--- src/rtl/halftone_stream_reader_if.sv ---
// Packed-pixel byte stream: valid/ready handshake, a byte moves on a clock edge
// where m_valid && m_ready; the master holds m_data/m_last stable while stalled.
interface halftone_stream_reader_if;
    logic       m_valid;
    logic       m_ready;
    logic [7:0] m_data;
    logic       m_last;

    modport master (output m_valid, output m_data, output m_last, input m_ready);
    modport slave  (input m_valid, input m_data, input m_last, output m_ready);
endinterface

--- src/rtl/halftone_stream_reader.sv ---
// Reads the 8-bit halftone image from RAM, thresholds each pixel to 1 bit,
// packs 8 pixels per byte (MSB = lowest address) and streams the bytes out.
module halftone_stream_reader #(
    parameter int IMG_W  = 512,
    parameter int IMG_H  = 512,
    parameter int ADDR_W = 18
) (
    input  logic                     clk,
    input  logic                     rst_n,
    input  logic                     start,
    output logic                     ram_ren,
    output logic [ADDR_W-1:0]        ram_addr,
    input  logic [7:0]               ram_odata,
    halftone_stream_reader_if.master m_if,
    output logic                     busy,
    output logic                     done,
    output logic [1:0]               o_state_dbg
);
    localparam int unsigned NPIX_I  = IMG_W * IMG_H;
    localparam int unsigned LAST_I  = NPIX_I / 8 - 1;
    localparam logic [ADDR_W:0]   NPIX      = NPIX_I[ADDR_W:0];
    localparam logic [ADDR_W-1:0] LAST_BYTE = LAST_I[ADDR_W-1:0];

    typedef enum logic [1:0] {
        S_IDLE  = 2'd0,
        S_READ  = 2'd1,
        S_FLUSH = 2'd2
    } state_t;

    state_t            r_state;
    logic [ADDR_W:0]   r_rd_addr;   // one extra bit so it can hold NPIX itself
    logic [3:0]        r_bit_cnt;
    logic              r_inflight;
    logic [7:0]        r_pack;
    logic [ADDR_W-1:0] r_byte_cnt;

    logic [3:0] w_fill;
    logic       w_ren;
    logic       w_pix;
    logic       w_accept;
    logic       w_load;

    // Bits captured plus the one read still in flight must not exceed one byte.
    assign w_fill   = r_bit_cnt + {3'b000, r_inflight};
    assign w_ren    = (r_state == S_READ) && (w_fill < 4'd8) && (r_rd_addr < NPIX);
    assign w_pix    = (ram_odata >= 8'd128);
    assign w_accept = m_if.m_valid && m_if.m_ready;
    assign w_load   = (r_bit_cnt == 4'd8) && (!m_if.m_valid || m_if.m_ready);

    assign ram_ren     = w_ren;
    assign ram_addr    = r_rd_addr[ADDR_W-1:0];
    assign o_state_dbg = r_state;

    always_ff @(posedge clk or negedge rst_n) begin
        if (!rst_n) begin
            r_state      <= S_IDLE;
            r_rd_addr    <= '0;
            r_bit_cnt    <= 4'd0;
            r_inflight   <= 1'b0;
            r_pack       <= 8'd0;
            r_byte_cnt   <= '0;
            m_if.m_valid <= 1'b0;
            m_if.m_data  <= 8'd0;
            m_if.m_last  <= 1'b0;
            busy         <= 1'b0;
            done         <= 1'b0;
        end else begin
            done       <= 1'b0;
            r_inflight <= w_ren;
            if (w_ren) begin
                r_rd_addr <= r_rd_addr + 1'b1;
            end
            if (r_inflight) begin
                r_pack    <= {r_pack[6:0], w_pix};
                r_bit_cnt <= r_bit_cnt + 4'd1;
            end
            if (w_accept) begin
                m_if.m_valid <= 1'b0;
                m_if.m_last  <= 1'b0;
            end
            // A load in the same cycle as an accept overrides the drop above.
            if (w_load) begin
                m_if.m_data  <= r_pack;
                m_if.m_valid <= 1'b1;
                m_if.m_last  <= (r_byte_cnt == LAST_BYTE);
                r_byte_cnt   <= r_byte_cnt + 1'b1;
                r_bit_cnt    <= 4'd0;
            end
            case (r_state)
                S_IDLE: begin
                    if (start && !done) begin
                        r_state    <= S_READ;
                        busy       <= 1'b1;
                        r_rd_addr  <= '0;
                        r_byte_cnt <= '0;
                    end
                end
                S_READ: begin
                    if ((r_rd_addr == NPIX) && !r_inflight) begin
                        r_state <= S_FLUSH;
                    end
                end
                S_FLUSH: begin
                    if (w_accept && m_if.m_last) begin
                        r_state <= S_IDLE;
                        busy    <= 1'b0;
                        done    <= 1'b1;
                    end
                end
                default: r_state <= S_IDLE;
            endcase
        end
    end
endmodule

--- src/flat_wrapper.sv ---
// flat-port wrapper written by rule: the top's interface ports become plain ports
module halftone_stream_reader_flat 
#(
    parameter int IMG_W  = 512,
    parameter int IMG_H  = 512,
    parameter int ADDR_W = 18
)
  (clk, rst_n, start, ram_ren, ram_addr, ram_odata, busy, done, o_state_dbg, m_if_m_valid, m_if_m_data, m_if_m_last, m_if_m_ready);
  halftone_stream_reader_if m_if_i ();
  input  logic clk;
  input  logic rst_n;
  input  logic start;
  output logic ram_ren;
  output logic [ADDR_W-1:0] ram_addr;
  input  logic [7:0] ram_odata;
  output logic busy;
  output logic done;
  output logic [1:0] o_state_dbg;
  output wire logic [$bits(m_if_i.m_valid)-1:0] m_if_m_valid;
  output wire logic [$bits(m_if_i.m_data)-1:0] m_if_m_data;
  output wire logic [$bits(m_if_i.m_last)-1:0] m_if_m_last;
  input wire logic [$bits(m_if_i.m_ready)-1:0] m_if_m_ready;
  assign m_if_m_valid = m_if_i.m_valid;
  assign m_if_m_data = m_if_i.m_data;
  assign m_if_m_last = m_if_i.m_last;
  assign m_if_i.m_ready = m_if_m_ready;
  halftone_stream_reader #(.IMG_W(IMG_W), .IMG_H(IMG_H), .ADDR_W(ADDR_W)) u_core (.clk(clk), .rst_n(rst_n), .start(start), .ram_ren(ram_ren), .ram_addr(ram_addr), .ram_odata(ram_odata), .m_if(m_if_i), .busy(busy), .done(done), .o_state_dbg(o_state_dbg));
endmodule
--- config.mk ---
export PLATFORM = asap7
export DESIGN_NAME = halftone_stream_reader_flat
export DESIGN_NICKNAME = d
export VERILOG_FILES = /design/src/rtl/halftone_stream_reader_if.sv /design/src/rtl/halftone_stream_reader.sv /design/src/flat_wrapper.sv
export SDC_FILE = /design/constraint.sdc
export NUM_CORES = 1
export LEC_CHECK = 0
export BUFFER_PORTS_ARGS = -buffer_cell BUFx2_ASAP7_75t_R
export CAP_MARGIN = 20
export CORE_UTILIZATION = 34
export CORNER = BC
export CTS_CLUSTER_SIZE = 14
export DETAILED_ROUTE_END_ITERATION = 10
export GPL_ROUTABILITY_DRIVEN = 0
export GPL_TIMING_DRIVEN = 1
export SYNTH_ARGS = -nofsm -noshare
export SYNTH_HDL_FRONTEND = slang
export SYNTH_SLANG_ARGS = --single-unit
--- constraint.sdc ---
# times in ps, capacitances in fF
create_clock -name clk -period 580 [get_ports clk]
set_clock_uncertainty 5 [all_clocks]
set_input_delay 116 -clock clk [delete_from_list [all_inputs] [get_ports clk]]
set_output_delay 116 -clock clk [all_outputs]
set_load 2 [all_outputs]
==> summary.txt <==
Global route
  – Grt M3 use: 11.3%
  – M4 Use GR: 2.20%
  – Total GRT Usage: 5.59%
  – Overflow after GRT: 0
  – Vias in the first global route: 3,002
  – M2 usage: 12.1%
  – First-pass GRT wire length: 1410 um
  – Pin count of the biggest net entering global routing: 65
  – Busiest layer in global routing: M2

Placement
  – Placed Cells: 492
  – HPWL Detailed: 594 um
  – Port Buf Inserts: 37

Route
  – Drt drc: 0
  – DRT Pass-1 Iters: 3
  – Detailed-route via count: 3,109
  – Routed wire per std cell: 1.67 um
  – M2 wire length: 338 um
  – Detailed Route WL: 846 um
  – M3 wire length: 433 um
  – DR WL M4: 52 um
  – ANT nets after route: 0
  – Post-DR vias/cell: 6.12
  – 1st-iter DRT viols: 80

Worst setup path
  – CP Data Required Time: 459 ps
  – Setup CP Type: reg2out
  – Crit start category: flop
  – Critical path arrival: 244 ps
  – Delay-heaviest family, CP: flip-flops
  – Crit path max fanout: 15
  – CP max stage cell: DFFASRHQNx1
  – CP bufs+invs: 1
  – Slowest stage delay, CP: 79 ps
  – Critical Path End Type: output pin
  – CP Cell Sequence: OR4x1 -> XNOR2x1 -> NOR2x1 -> BUFx2

Synth
  – Post-Synthesis Cell Area: 48.4 um2
  – Dominant synthesized flop cell: DFFASRHQNx1
  – Post-synth ARST share: 100%
  – Yosys reg bits: 64
  – Area leader, netlist: DFFASRHQNx1
  – Area contributors post-synth: DFFASRHQNx1, OR3x1, NAND2x1
  – Mean area per synthesized cell: 0.144 um2
  – Cells after synthesis: 335
  – Yosys top cell area share: 50.1%
  – Cell variety after synth: 29
  – Synth warn: 1
  – Synth cell count leaders: DFFASRHQNx1, INVx1, OR3x1, BUFx2, NAND2x1
  – Sequential fraction of the synthesis area: 50.1%
  – Most frequent cell after synthesis: DFFASRHQNx1

Finish
  – Storage cell area: 24.3 um2
  – # diodes: 0
  – Non-Filler Instances: 508
  – Area grow syn2layout: 15.7%
  – Area of the multi-input gates: 20.0 um2
  – Nets: 429
  – Share of cells above drive strength 1: 26.5%
  – Filler instances: 726

STA
  – Worst hold slack: 33.5 ps
  – Relative slew slack: 31.1%
  – Max-slew violation count: 0
  – RSZ-0062 raised after global routing: no
  – # setup viols final: 0
  – Setup TNS: 0 ps
  – Slew @ Worst Pin: 221 ps
  – Max Fclk: 2740 MHz
  – Final hold vios: 0
  – Final cycle utilization of the critical path: 63.0%
  – Minimum clock period: 365 ps

Floorplan
  – Initial Utilization: 35.1%
  – Chip height: 13.9 um
  – Die Span X: 13.9 um
  – Total core area: 138 um2
  – FP Rows: 43
  – Die area: 194 um2
  – IO Pins: 45

Clocking
  – Clk buf depth: 2
  – Clock latency on the worst-skew pair: 47 ps
  – TritonCTS buffer count: 9
  – CTS Root Cell: BUFx4
  – Clock sink count: 64
  – Postcts setup bufs: 0
  – CTS resizes: 0
  – Worst-path clk slew: 16 ps
  – H-tree levels: 3
  – CTS tree: built
  – # hold bufs at CTS: 0

Run status
  – Status: completed

Power
  – Switching power: 214 uW
  – Combinational share of power: 35.8%
  – VDD IR max: 2310 uV
  – Reg power frac: 41.4%
  – Leak pwr: 0.0262 uW
  – Switching share of power: 36.3%
  – Pwr dens: 10,500 nW/um2
  – Int Pwr: 376 uW
  – Final Power: 590 uW
  – Clock Power Share: 22.8%

Worst hold path
  – Hold WC Path Type: reg2reg

Job
  – Max cap viols: 0
## power by group through the flow
stage | Combinational (uW) | Clock, uW | Sequential, uW
detailed placement | 212 | 0 | 248
global placement | 211 | 0 | 248
finish | 211 | 135 | 244
global route | 223 | 142 | 247
floorplan | 190 | 0 | 238
CTS | 213 | 136 | 244
## logic make-up (layout without fill, tap and decap cells)
kind of cell	Yosys count	after routing	synth area share, %
AOI/OAI and AO/OA	47	47	10.5
xor gates and xnor gates	13	13	4.37
and+or+nand+nor	137	137	26.4
other	1	64	0.0904
DFF	64	64	50.1
buffers and inverters	73	97	8.53
## cell usage in the layout (no fill, tap or decap), drive strengths merged
master / count
DFFASRHQN: 64
TIEHI: 64
BUF: 49
INV: 48
OR3: 31
NAND2: 27
AND3: 19
OAI21: 18
OA21: 18
OR4: 17
AND2: 16
OR2: 7
XOR2: 7
OR5: 6
AND4: 6
XNOR2: 6
AO21: 5
NOR2: 4
OA211: 3
AND5: 3
AOI21: 2
NOR3: 1
AO32: 1
## worst register-to-register path: stages (launching register included)
cell and delay, ps:
DFFASRHQNx1 79, OR4x1 38, XNOR2x1 35, OR4x1 51, OAI21x1 14, AND3x2 21
## metal layers
layer	vias to the layer above	part of all wire (%)
M1	1206	-
M2	1772	40
M3	102	51
M4	29	6.1
M5	0	2.4
M6	0	0
M7	-	0
## path summary, 6_finish.rpt
kind	start	cells after the start	end	slack, ps
max reg2reg	u_core.r_inflight	5	u_core.r_rd_addr[12]	321
max in group asynchronous	rst_n	1	u_core.m_if.m_data[4]	420
max	u_core.r_inflight	4	ram_ren	215
min reg2reg	u_core.r_rd_addr[18]	1	u_core.r_rd_addr[18]	34
min in group asynchronous	rst_n	1	u_core.r_rd_addr[15]	104
min	u_core.r_rd_addr[18]	1	u_core.r_rd_addr[18]	34
## flip-flops by register name (all words and copies together), names as in the netlist
name and count:
u_core.r_rd_addr 19, u_core.r_byte_cnt 18, u_core.m_if.m_data 8, u_core.r_pack 8, u_core.r_bit_cnt 4, u_core.o_state_dbg 2
u_core.busy 1, u_core.done 1, u_core.m_if.m_last 1, u_core.m_if.m_valid 1, u_core.r_inflight 1
## through the flow
step	cell area, um2	setup WS (ps)	util (%)
after floorplan	51.1	301	-
after global placement	54.2	262	39.3
after detailed placement	54.2	263	39.3
after CTS	56.0	215	40.6
after global routing	56.0	206	40.6
final	56.0	215	40.6
## cell type report
| cell class | count | share of cell area (%) |
|---|---|---|
| inverter | 44 | 3.44 |
| clock buffer | 12 | 2.79 |
| sequential | 64 | 43.3 |
| multi-input combinational | 197 | 35.6 |
| tie | 64 | 5.00 |
| clock inverter | 4 | 0.521 |
| tap | 86 | 4.48 |
| timing repair buffer | 37 | 4.82 |
Note: power is estimated with default switching activity, not from simulation.
